## config.mk

```make
export PLATFORM = ihp-sg13g2
export DESIGN_NAME = block_deinterleaver
export DESIGN_NICKNAME = d
export VERILOG_FILES = /design/src/rtl/block_deinterleaver.sv
export SDC_FILE = /design/constraint.sdc
export NUM_CORES = 1
export LEC_CHECK = 0
export ABC_CLOCK_PERIOD_IN_PS = 3800
export BUFFER_PORTS_ARGS = -buffer_cell sg13g2_buf_2
export CORE_UTILIZATION = 50
export DETAILED_ROUTE_END_ITERATION = 8
export PLACE_DENSITY = 0.72
export SYNTH_ARGS = -nofsm -noshare
export SYNTH_HDL_FRONTEND = slang
export SYNTH_SLANG_ARGS = --single-unit
export TNS_END_PERCENT = 50
```

## constraint.sdc

```tcl
create_clock -name clk -period 3.8 [get_ports clk]
set_input_delay 0.76 -clock clk [delete_from_list [all_inputs] [get_ports clk]]
set_output_delay 0.76 -clock clk [all_outputs]
set_load 0.05 [all_outputs]
```

## src/rtl/block_deinterleaver.sv

```systemverilog
// Row-column block deinterleaver: captures one interleaved ROWS*COLS block per strobe
// into ping-pong banks and shifts the restored bit order out serially, bit 0 first.
module block_deinterleaver #(
  parameter int ROWS = 4,
  parameter int COLS = 4
) (
  input  logic                 clk,
  input  logic                 rst_n,
  input  logic [ROWS*COLS-1:0] din,
  input  logic                 din_valid,
  output logic                 dout,
  output logic                 dout_valid,
  output logic                 sof,
  output logic                 busy,
  output logic                 ovf
);
  localparam int W  = ROWS * COLS;
  localparam int IW = (W > 1) ? $clog2(W) : 1;

  localparam logic [0:0] IDLE  = 1'b0;
  localparam logic [0:0] SHIFT = 1'b1;

  logic [0:0]   state;
  logic [IW-1:0] idx;
  logic [IW-1:0] idx_nxt;
  logic [W-1:0] bank [2];
  logic [W-1:0] din_perm;
  logic [1:0]   full;
  logic [1:0]   full_nxt;
  logic         wr_ptr;
  logic         rd_ptr;
  logic         last;
  logic         accept;

  // Banks hold the block already in original order, so the serializer just walks idx.
  for (genvar i = 0; i < W; i++) begin : g_perm
    assign din_perm[i] = din[(i % COLS) * ROWS + i / COLS];
  end

  assign idx_nxt = idx + 1'b1;
  assign busy    = full[0] | full[1] | (state == SHIFT);

  always_comb begin
    last     = (state == SHIFT) && (idx == IW'(W - 1));
    // A bank being released on this edge can take the incoming block.
    accept   = din_valid && (!full[wr_ptr] || (last && (rd_ptr == wr_ptr)));
    full_nxt = full;
    if (last)   full_nxt[rd_ptr] = 1'b0;
    if (accept) full_nxt[wr_ptr] = 1'b1;
  end

  always_ff @(posedge clk or negedge rst_n) begin
    if (!rst_n) begin
      bank[0]    <= '0;
      bank[1]    <= '0;
      full       <= 2'b00;
      wr_ptr     <= 1'b0;
      rd_ptr     <= 1'b0;
      ovf        <= 1'b0;
      state      <= IDLE;
      idx        <= '0;
      dout       <= 1'b0;
      dout_valid <= 1'b0;
      sof        <= 1'b0;
    end else begin
      full <= full_nxt;
      if (accept) begin
        bank[wr_ptr] <= din_perm;
        wr_ptr       <= ~wr_ptr;
      end
      if (din_valid && !accept) ovf <= 1'b1;

      case (state)
        IDLE: begin
          if (full[rd_ptr]) begin
            state      <= SHIFT;
            idx        <= '0;
            dout       <= bank[rd_ptr][0];
            dout_valid <= 1'b1;
            sof        <= 1'b1;
          end else begin
            dout       <= 1'b0;
            dout_valid <= 1'b0;
            sof        <= 1'b0;
          end
        end
        default: begin
          if (last) begin
            rd_ptr <= ~rd_ptr;
            // Other bank already waiting: chain the next frame with no idle gap.
            if (full[~rd_ptr]) begin
              idx        <= '0;
              dout       <= bank[~rd_ptr][0];
              dout_valid <= 1'b1;
              sof        <= 1'b1;
            end else begin
              state      <= IDLE;
              dout       <= 1'b0;
              dout_valid <= 1'b0;
              sof        <= 1'b0;
            end
          end else begin
            idx        <= idx_nxt;
            dout       <= bank[rd_ptr][idx_nxt];
            dout_valid <= 1'b1;
            sof        <= 1'b0;
          end
        end
      endcase
    end
  end
endmodule
```

* Yosys cells after proc, flatten, opt, wreduce, memory -nomap -nowiden
Cells that the tools add are included.
Widths: inputs -> output; s select.
** Storage, ports and cells
- Register bits after elaboration :: 44
- Input bits :: 19
- Output and inout bits :: 5
- Logic and storage cells :: 84
** Operators by class
- $add $sub $neg :: 1
- Bitwise operators :: 10
- Magnitude comparators :: 10
- Reductions and logical operators :: 13
- Equal/unequal tests :: 3
- Multiplexer cells :: 37
** Operator list (number)
- $mux 16 :: 4
- $bwmux 32 :: 1
- $mux 1 :: 22
- $demux 16 s1 :: 1
- $mux 4 :: 4
- $logic_and 1x1->1 :: 7
- $ge 2x2->1 const B :: 3
- $lt 1x2->1 const B :: 3
- $not 1->2 :: 3
- $lt 4x5->1 const B :: 1
- $add 4x1->4 const B :: 1
- $bmux 1 s4 :: 1
- $eq 4x4->1 const B :: 1
- $mux 2 :: 2
- $reduce_and 2->1 :: 2
- $ne 3x2->1 const B :: 1
- $and 2x2->2 :: 1
- $demux 1 s1 :: 2
- $ge 1x1->1 const B :: 2
- $logic_not 1->1 :: 2
- $lt 2x1->1 const B :: 1
- $not 1->1 :: 2
- $not 2->2 :: 1
- $or 1x1->1 :: 2
- 4 further kinds :: 4

* Longest topological paths before layout
Gate-level depths: netlist of the first run.
- Word-level depth :: 9
- Gate-level depth with buffers :: 7

* Worst setup path before layout of the first run
Ideal clock, no wire load.
- Kind :: reg-to-output
- From :: register, netlist name dout_valid
- To :: output busy
- Cell stages (with the launch flop) :: 3
- Arrival time :: 0.744 ns
- Setup slack :: 2.296 ns
- Required time :: 3.040 ns
- Buffers on the path :: 0
- Cells stage by stage :: dfrbpq_1 -> inv_1 -> nand3_1
** RTL lines
- end, declared :: RTL line 14 : output logic busy,

* Final worst setup path of the first run
- From :: register idx[2]
- To :: register bank[15] in the netlist's numbering
** Between the ends
- Longest elaborated chain between the ends :: 5
** Ends and longest elaborated chain
- start, declared :: RTL line 24 : logic [IW-1:0] idx;
- start signal, assigned :: RTL line 103 : idx <= idx_nxt;
- $eq 4x4->1 :: RTL line 44 : last = (state == SHIFT) && (idx == IW'(W - 1));
- $logic_and 1x1->1 :: RTL line 44
- $logic_and 1x1->1 :: RTL line 46 : accept = din_valid && (!full[wr_ptr] || (last && (rd_ptr == wr_ptr)));
- $logic_or 1x1->1 :: RTL line 46
- $logic_and 1x1->1 :: RTL line 46
- end signal, assigned by index :: RTL line 68 : bank[wr_ptr] <= din_perm;
- end, declared :: RTL line 26 : logic [W-1:0] bank [2];
Every way passes these cells.
A chain may end at the register's enable or synchronous reset.

==> impl_metrics.json, run 1 <==
{
  "first_iter_violations": 72,
  "clkSinkCount": 44,
  "powerDensity_nw_per_um2": 392,
  "worst_slew_pin_slew_ns": 0.286,
  "cts_made_buffers": 9,
  "finalSetupViolations": 0,
  "worstSetupEndpointType": "flop",
  "vdd_drop_max_mv": 4.60,
  "slew-limit-headroom": 0.886,
  "post_drt_wl_per_cell_um": 26.3,
  "synth_warnings": 1,
  "worst_slack_ns": 2.06,
  "grt_pass1_vias": 1585,
  "fp.dieH_um": 123,
  "period_minus_slack_ns": 1.74,
  "path_common_cell": "buf_1",
  "maxSlewViolCount": 0,
  "cap_violations": 0,
  "grt_max_degree": 9,
  "n_antenna_cell": 0,
  "syn-num-nets": 202,
  "reg2reg_depth": 7,
  "cts.path.max_buffers": 2,
  "switching_share": 0.244,
  "grt_pass1_wl_mm": 9.86,
  "power_leakage_nw": 211,
  "drv_fanout": 0,
  "rr_startpoint": "idx[2]",
  "ios": 24,
  "grt.total_usage": 0.0578,
  "start_util": 0.532,
  "max_freq_mhz": 576,
  "synth.distinct_cells": 28,
  "max_stage_delay_ns": 0.26,
  "routed_wirelength_mm": 6.00,
  "rows": 22,
  "antenna_left": 0,
  "vias_per_cell": 6.41,
  "grt-ovfl-total": 0,
  "port_buffers": 23,
  "hold-path-endpoint": "ovf",
  "die_area_um2": 15200,
  "cts_resized": 0,
  "routabilityCongestion": 0.486,
  "combPwrFrac": 0.287,
  "cts_setup_buffers": 0,
  "worst_ep_required_time_ns": 3.91,
  "worstReg2RegEnd": "bank[15]",
  "r2r_setup_slack_ns": 2.06,
  "first_pass_iters": 4,
  "fp.coreArea_um2": 7300,
  "crit_type": "reg2reg",
  "p_seq_frac": 0.601,
  "pwr-share-clk": 0.112,
  "clk_latency_ns": 0.23,
  "whs_path_depth": 1,
  "die_width_um": 123,
  "crit_slowest_cell": "dfrbpq_1",
  "path_max_fanout": 8,
  "crit_chain": "nand3_1 > nor2_1 > a21oi_2 > nor2_2 > buf_1 > buf_1 > mux2_1",
  "synthMuxAreaShare": 0.215,
  "taps": 0,
  "intPower_mw": 1.26,
  "arrival_ns": 1.85,
  "startpoint_type": "flop",
  "synth_xor_area_frac": 0.00374,
  "area_growth_pct": 9.62,
  "cts_tree": "done",
  "synth_comb_area_leader": "multiplexers",
  "final_cell_mix": "mux2_1, dfrbpq_1, buf_2, o21ai_1, buf_1",
  "drive_gt1_frac": 0.158,
  "seq_area_frac_synth": 0.555,
  "fin_setup_tns_ns": 0,
  "clkTransAtPathRegs_ns": 0.04,
  "period_share": 0.457,
  "holdCritStartpoint": "ovf",
  "outcome": "complete, no violations",
  "ys_ff_latch": 44,
  "worst_hold_path_type": "reg2reg",
  "place_hpwl_mm": 4.74,
  "htreeDepth": 3,
  "cts_root_buf": "buf_4",
  "pre_cts_ws_ns": 1.92,
  "drc_errors": 0,
  "synthCells": 183,
  "synth_compound_area_frac": 0.0822,
  "skew_ns": 0.00455,
  "hold_violations": 0,
  "synth_simple_gate_area_frac": 0.101,
  "antenna_found_initial": 0,
  "rsz0062_at_grt": "no",
  "vias": 1461,
  "syn_area_per_cell_um2": 21.2,
  "synth_area_um2": 3880,
  "p_switching_mw": 0.407,
  "hold_buffers": 0,
  "layout.nets": 245
}
## power groups by stage
stage               clock (mW)  sequential, mW  combinational [mW]
finish                   0.188            1.00               0.479
global route             0.210            1.02               0.531
CTS                      0.193            1.01               0.481
detailed placement           0            1.01               0.478
global placement             0            1.01               0.467
floorplan                    0           0.989               0.399
## through the flow
stage,power (mW),std cells,hold slack [ns],utilization,cell area [µm²]
detailed placement,1.49,215,0.277,0.562,4110
floorplan,1.39,183,0.288,-,3880
CTS,1.68,228,0.289,0.583,4260
finish,1.67,228,0.292,0.583,4260
global route,1.77,228,0.307,0.583,4260
global placement,1.47,215,0.274,0.562,4110
## cell usage after synthesis
cell type	n	area (µm²)
o21ai_1	18	163
or3_1	1	12.7
a22oi_1	2	21.7
a21o_1	3	38.1
nor3_2	1	16.3
xnor2_1	1	14.5
inv_1	9	49.0
mux2_1	44	798
nand4_1	3	32.7
a21oi_2	1	14.5
buf_1	4	29.0
buf_2	2	18.1
nor2_1	2	14.5
nor3_1	6	54.4
and2_1	1	9.07
buf_8	3	70.8
nand2_1	10	72.6
mux4_1	1	38.1
nor2b_1	2	18.1
nand2b_1	4	36.3
nor4_1	2	21.8
dfrbpq_1	44	2160
a21oi_1	9	81.6
and3_1	1	12.7
or2_1	2	18.1
nand3_1	4	36.3
nor2_2	2	21.8
or4_1	1	14.5
## worst max-delay path, delay by kind of cell, from the launching register on
kind | cells | cell delay (ns)
flip-flops | 1 | 0.26
buffers and inverters | 2 | 0.43
AND/OR/NAND/NOR | 3 | 0.61
multiplexers | 1 | 0.20
AO/OA/AOI/OAI | 1 | 0.12
## worst max path at each step
stage | to | slack, ns | depth (start not counted) | startpoint
after floorplan | busy | 2.30 | 2 | dout_valid
after global placement | bank[15] | 1.96 | 6 | din_valid
after detailed placement | bank[15] | 1.92 | 6 | din_valid
final | bank[15] | 2.06 | 7 | idx[2]
after global routing | bank[15] | 1.91 | 7 | idx[2]
after CTS | bank[15] | 2.08 | 7 | idx[2]
## flip-flops by register name, indices dropped and copies added (netlist names)
signal	flops
bank	32
dout	1
dout_valid	1
full	2
idx	4
ovf	1
rd_ptr	1
sof	1
wr_ptr	1
## layout make-up
class,count,area (µm²)
Inverter,9,49.0
Fill cell,393,3050
Clock inverter,4,21.8
Sequential cell,44,2160
Clock buffer,9,131
Multi-Input combinational cell,121,1560
Timing Repair Buffer,41,339
## logic make-up (layout without fill, tap and decap cells)
kind of cell	Yosys count	after routing
AOI/OAI and AO/OA	33	33
xor gates and xnor gates	1	1
buffers and inverters	18	63
DFF	44	44
muxes	45	45
and+or+nand+nor	42	42
## metal layers
layer	wire length, µm	global-route usage	up-vias	share of wire
Metal1	-	-	780	-
Metal5	36	0	-	0.0060
Metal2	3150	0.144	637	0.53
Metal3	2530	0.0912	42	0.42
Metal4	280	0.00244	2	0.047
(Power assumes the default switching activity.)
==> inputs of run 2 (changes only) <==
--- a/config.mk
+++ b/config.mk
@@ -5,11 +5,11 @@
 export SDC_FILE = /design/constraint.sdc
 export NUM_CORES = 1
 export LEC_CHECK = 0
-export ABC_CLOCK_PERIOD_IN_PS = 3800
+export ABC_CLOCK_PERIOD_IN_PS = 1580
 export BUFFER_PORTS_ARGS = -buffer_cell sg13g2_buf_2
 export CORE_UTILIZATION = 50
 export DETAILED_ROUTE_END_ITERATION = 8
-export PLACE_DENSITY = 0.72
+export PLACE_DENSITY = 0.74
 export SYNTH_ARGS = -nofsm -noshare
 export SYNTH_HDL_FRONTEND = slang
 export SYNTH_SLANG_ARGS = --single-unit
==> constraint.sdc (replaced) <==
create_clock -name clk -period 1.58 [get_ports clk]
set_input_delay 0.316 -clock clk [delete_from_list [all_inputs] [get_ports clk]]
set_output_delay 0.316 -clock clk [all_outputs]
set_load 0.05 [all_outputs]
==> run 2 against run 1 <==
Against the previous run: final cell count grew 0.44%; via count grew 3.4%; flip-flop and latch count is the same; critical path type unchanged; critical path depth shrank 1; combinational power grew 140%; non-clock buffer count grew 1; sequential share of layout area shrank 0.17 points; final area grew 0.34%; die area is the same; core utilization grew 0.20 points.
==> impl_metrics.json, run 2 (synthesis results as in run 1) <==
{
  "die_width_um": 123,
  "fp.coreArea_um2": 7300,
  "hold_buffers": 0,
  "regArea_um2": 2160,
  "skew_ns": 0.00689,
  "worst_slack_ns": 0.117,
  "arrival_ns": 1.57,
  "nFillCells": 395,
  "routed_wirelength_mm": 6.18,
  "antenna_found_initial": 0,
  "cts_root_buf": "buf_4",
  "slew-limit-headroom": 0.891,
  "place_area_um2": 4120,
  "finalSetupViolations": 0,
  "rsz0062_at_grt": "no",
  "area_growth_pct": 10.0,
  "cap_violations": 0,
  "grt_max_degree": 9,
  "drc_errors": 0,
  "first_pass_iters": 4,
  "grt.total_usage": 0.0587,
  "cts.path.max_buffers": 2,
  "worst_ep_required_time_ns": 1.69,
  "htreeDepth": 3,
  "grt-ovfl-total": 0,
  "worstSetupEndpointType": "flop",
  "final_area_um2": 4270,
  "antenna_left": 0,
  "fin_total_pwr_mw": 4.05,
  "period_share": 0.926,
  "power_leakage_nw": 211,
  "first_iter_violations": 92,
  "drive_gt1_frac": 0.175,
  "port_buffers": 23,
  "vias_per_cell": 6.60,
  "taps": 0,
  "pre_cts_ws_ns": 0.136,
  "routabilityCongestion": 0.465,
  "drv_fanout": 0,
  "grt_pass1_wl_mm": 10.0,
  "reg_top3": "bank: 32 flops, idx: 4 flops, full: 2 flops",
  "multiInputGateArea_um2": 1560,
  "cts_tree": "done",
  "rows": 22,
  "final_cell_mix": "mux2_1, dfrbpq_1, buf_2, o21ai_1, buf_1",
  "n_antenna_cell": 0,
  "clkTransAtPathRegs_ns": 0.05,
  "worst_hold_path_type": "reg2reg",
  "clkSinkCount": 44,
  "place_hpwl_mm": 4.84,
  "path_max_fanout": 8,
  "start_util": 0.532,
  "fp.dieH_um": 123,
  "cts_resized": 0,
  "powerDensity_nw_per_um2": 947,
  "vdd_drop_max_mv": 6.39,
  "fin_setup_tns_ns": 0,
  "worst_slew_pin_slew_ns": 0.274,
  "hold_violations": 0,
  "crit_type": "reg2reg",
  "cts_setup_buffers": 0,
  "largest_register_ffs": 32,
  "max_freq_mhz": 684,
  "cts_made_buffers": 9,
  "outcome": "complete, no violations",
  "vias": 1511,
  "startpoint_type": "flop",
  "period_minus_slack_ns": 1.46,
  "maxSlewViolCount": 0,
  "die_area_um2": 15200,
  "grt_pass1_vias": 1568,
  "ios": 24,
  "clk_latency_ns": 0.23,
  "top_register": "bank",
  "post_drt_wl_per_cell_um": 27.0,
  "layout.nets": 246
}
==> run 2: area by class of cell <==
class	count	area share
repair buffers	42	0.0828
flip-flops and latches	44	0.504
clock buffers	9	0.0306
clock inverters	4	0.00510
inverters	9	0.0115
multi-input cells	121	0.366
==> run 2: layer usage <==
| metal | part of all wire | vias up | routed length (µm) | global-route usage |
|---|---|---|---|---|
| Metal2 | 0.55 | 704 | 3370 | 0.152 |
| Metal5 | 0 | - | 0 | 0 |
| Metal1 | - | 780 | - | - |
| Metal4 | 0.016 | 0 | 99 | 0 |
| Metal3 | 0.44 | 27 | 2710 | 0.0910 |
==> run 2: path summary, 6_finish.rpt <==
kind | cells after the start | to | startpoint | slack [ns]
min reg2reg | 1 | ovf | ovf | 0.29
max | 6 | bank[27] | idx[2] | 0.12
max in group asynchronous | 3 | bank[27] | rst_n | 0.83
max reg2reg | 6 | bank[27] | idx[2] | 0.12
min | 1 | ovf | ovf | 0.29
min in group asynchronous | 1 | idx[2] | rst_n | 0.33
==> run 2: critical path, cell delays in order (launching register included) <==
cell and delay, ns:
dfrbpq_1 0.25, nand3_1 0.21, nor3_2 0.16, o21ai_1 0.13, nor2_2 0.13, buf_1 0.25, mux2_1 0.22
==> run 2: through the flow <==
stage | hold WS, ns | cells | util
floorplan | 0.288 | 183 | -
global placement | 0.273 | 216 | 0.564
detailed placement | 0.275 | 216 | 0.564
CTS | 0.278 | 229 | 0.585
global route | 0.260 | 229 | 0.585
finish | 0.285 | 229 | 0.585
==> run 2: power by group <==
part	switching (mW)	total (mW)	internal, mW
Clock	0.241	0.458	0.217
Combinational	0.542	1.17	0.632
Sequential	0.219	2.41	2.19
Total	1.00	4.05	3.04
==> inputs of run 3 (changes only) <==
--- a/config.mk
+++ b/config.mk
@@ -10,6 +10,7 @@
 export CORE_UTILIZATION = 50
 export DETAILED_ROUTE_END_ITERATION = 8
 export PLACE_DENSITY = 0.74
+export SETUP_SLACK_MARGIN = 0.5
 export SYNTH_ARGS = -nofsm -noshare
 export SYNTH_HDL_FRONTEND = slang
 export SYNTH_SLANG_ARGS = --single-unit
==> run 3 against run 2 <==
Against the previous run: core utilization is 5.2 points higher; sequential power about the same; clock power increased by 2%; largest cell class unchanged; die area did not move.
==> impl_metrics.json, run 3 (synthesis results as in run 1) <==
{
  "period_minus_slack_ns": 1.18,
  "antenna_left": 0,
  "top_register": "bank",
  "reg_top3": "bank: 32 flops, idx: 4 flops, full: 2 flops",
  "grt_max_degree": 9,
  "worst_slew_pin_slew_ns": 0.225,
  "startpoint_type": "flop",
  "period_share": 0.749,
  "htreeDepth": 3,
  "cap_violations": 0,
  "worst_ep_required_time_ns": 1.69,
  "maxSlewViolCount": 0,
  "place_hpwl_mm": 4.81,
  "start_util": 0.532,
  "worstSetupEndpointType": "flop",
  "layout.nets": 279,
  "holdCritStartpoint": "din[14]",
  "grt.total_usage": 0.0644,
  "path_max_fanout": 4,
  "final_cell_mix": "mux2_1, dfrbpq_1, buf_1, buf_2, o21ai_1",
  "crit_type": "reg2reg",
  "worst-path-buf-inv": 4,
  "n_antenna_cell": 0,
  "rr_startpoint": "idx[2]",
  "grt-ovfl-total": 0,
  "largest_register_ffs": 32,
  "whs_path_depth": 2,
  "ios": 24,
  "hold_violations": 0,
  "rsz0062_at_grt": "yes",
  "reg2reg_depth": 9,
  "routabilityCongestion": 0.483,
  "cts.path.max_buffers": 2,
  "fin_setup_tns_ns": 0,
  "port_buffers": 23,
  "vdd_drop_max_mv": 8.55,
  "antenna_found_initial": 0,
  "grt_pass1_wl_mm": 10.8,
  "regArea_um2": 2160,
  "crit_chain": "nand3_1 > buf_1 > buf_1 > buf_2 > or3_1 > o21ai_1 > buf_1 > and2_1 > a21o_1",
  "outcome": "complete, no violations",
  "vias": 1652,
  "power_leakage_nw": 199,
  "skew_ns": 0.00948,
  "cts_made_buffers": 9,
  "grt_pass1_vias": 1752,
  "rows": 22,
  "powerDensity_nw_per_um2": 914,
  "multiInputGateArea_um2": 1580,
  "slew-limit-headroom": 0.910,
  "cts_tree": "done",
  "drv_fanout": 0,
  "path_depth": 9,
  "fp.coreArea_um2": 7300,
  "dr_wl_metal3_mm": 2.88,
  "max_stage_delay_ns": 0.20,
  "post_drt_wl_per_cell_um": 26.7,
  "max_freq_mhz": 846,
  "arrival_ns": 1.29,
  "path_common_cell": "buf_1",
  "fp.dieH_um": 123,
  "area_growth_pct": 19.8,
  "route.metal4.wl_um": 327,
  "hold_ws_ns": 0.275,
  "first_pass_iters": 4,
  "top_layer": "Metal4",
  "clkSinkCount": 44,
  "worstReg2RegEnd": "idx[1]",
  "die_width_um": 123,
  "drive_gt1_frac": 0.229,
  "endpoint": "idx[1]",
  "routed_wirelength_mm": 7.00,
  "clk_latency_ns": 0.24,
  "clkTransAtPathRegs_ns": 0.05,
  "taps": 0,
  "critPathTopFamily": "buffers and inverters",
  "cp-startpoint": "idx[2]",
  "die_area_um2": 15200,
  "cts_root_buf": "buf_4",
  "layout_commonest_cell": "mux2_1",
  "vias_per_cell": 6.31,
  "worst_hold_path_type": "in2reg",
  "nFillCells": 344,
  "finalSetupViolations": 0,
  "drc_errors": 0,
  "drt-metal2-wl_mm": 3.80,
  "crit_slowest_cell": "dfrbpq_2",
  "r2r_setup_slack_ns": 0.40,
  "first_iter_violations": 113
}
run 3: changes by cell type in the layout (fill, tap and decap cells not counted):
cell      previous run  this run
buf_4                9        10
dfrbpq_2             0         4
nand2_1             10         9
nand2_2              0         1
buf_1               15        36
nor2_2               2         3
nor2_1               2         1
a21oi_1              9         7
buf_2               27        32
buf_8                0         6
dfrbpq_1            44        40
a21oi_2              1         3
run 3: where the power goes:
part / total, mW / switching, mW / internal [mW]
sequential: 2.39 / 0.190 / 2.20
clock: 0.468 / 0.251 / 0.217
combinational: 1.39 / 0.642 / 0.752
total: 4.25 / 1.08 / 3.17
run 3: final cells by class:
class | count | share of cell area
timing repair buffer | 75 | 0.152
multi-input combinational | 121 | 0.340
inverter | 9 | 0.0105
sequential | 44 | 0.465
clock buffer | 9 | 0.0281
clock inverter | 4 | 0.00468
run 3: how the worst min path moves through the flow:
| stage | slack (ns) | to |
|---|---|---|
| after detailed placement | 0.28 | ovf |
| after global placement | 0.27 | ovf |
| after floorplan | 0.29 | full[0] |
| after global routing | 0.25 | bank[11] |
| after CTS | 0.26 | bank[7] |
| final | 0.28 | bank[11] |
run 3: layer usage:
layer	global-route usage	vias up
Metal5	0	-
Metal4	0.00122	0
Metal3	0.0990	53
Metal2	0.166	754
Metal1	-	845
run 3: worst register-to-register path, stage delays in order, from the launching register on:
cell and delay, ns:
dfrbpq_2 0.20, nand3_1 0.10, buf_1 0.09, buf_1 0.07
buf_2 0.07, or3_1 0.14, o21ai_1 0.10, buf_1 0.13
and2_1 0.09, a21o_1 0.07
run 3: timing repair:
item | 4_1_cts | 5_1_grt
hold buffers | 0 | 0
hold endpoints to repair | 0 | 0
gates resized for setup | 19 | 9
setup buffers | 22 | 7
pin swaps | 8 | 8
setup endpoints to repair | 40 | 44
run 3: per-stage QoR:
step / setup slack (ns) / cell area [µm²] / power, mW / util / cells
after global routing: 0.302 / 4650 / 4.49 / 0.637 / 262
final: 0.397 / 4650 / 4.25 / 0.637 / 262
after detailed placement: 0.216 / 4150 / 3.61 / 0.569 / 220
after CTS: 0.424 / 4550 / 4.19 / 0.623 / 255
after floorplan: 0.347 / 3890 / 3.34 / - / 183
after global placement: 0.234 / 4150 / 3.56 / 0.569 / 220
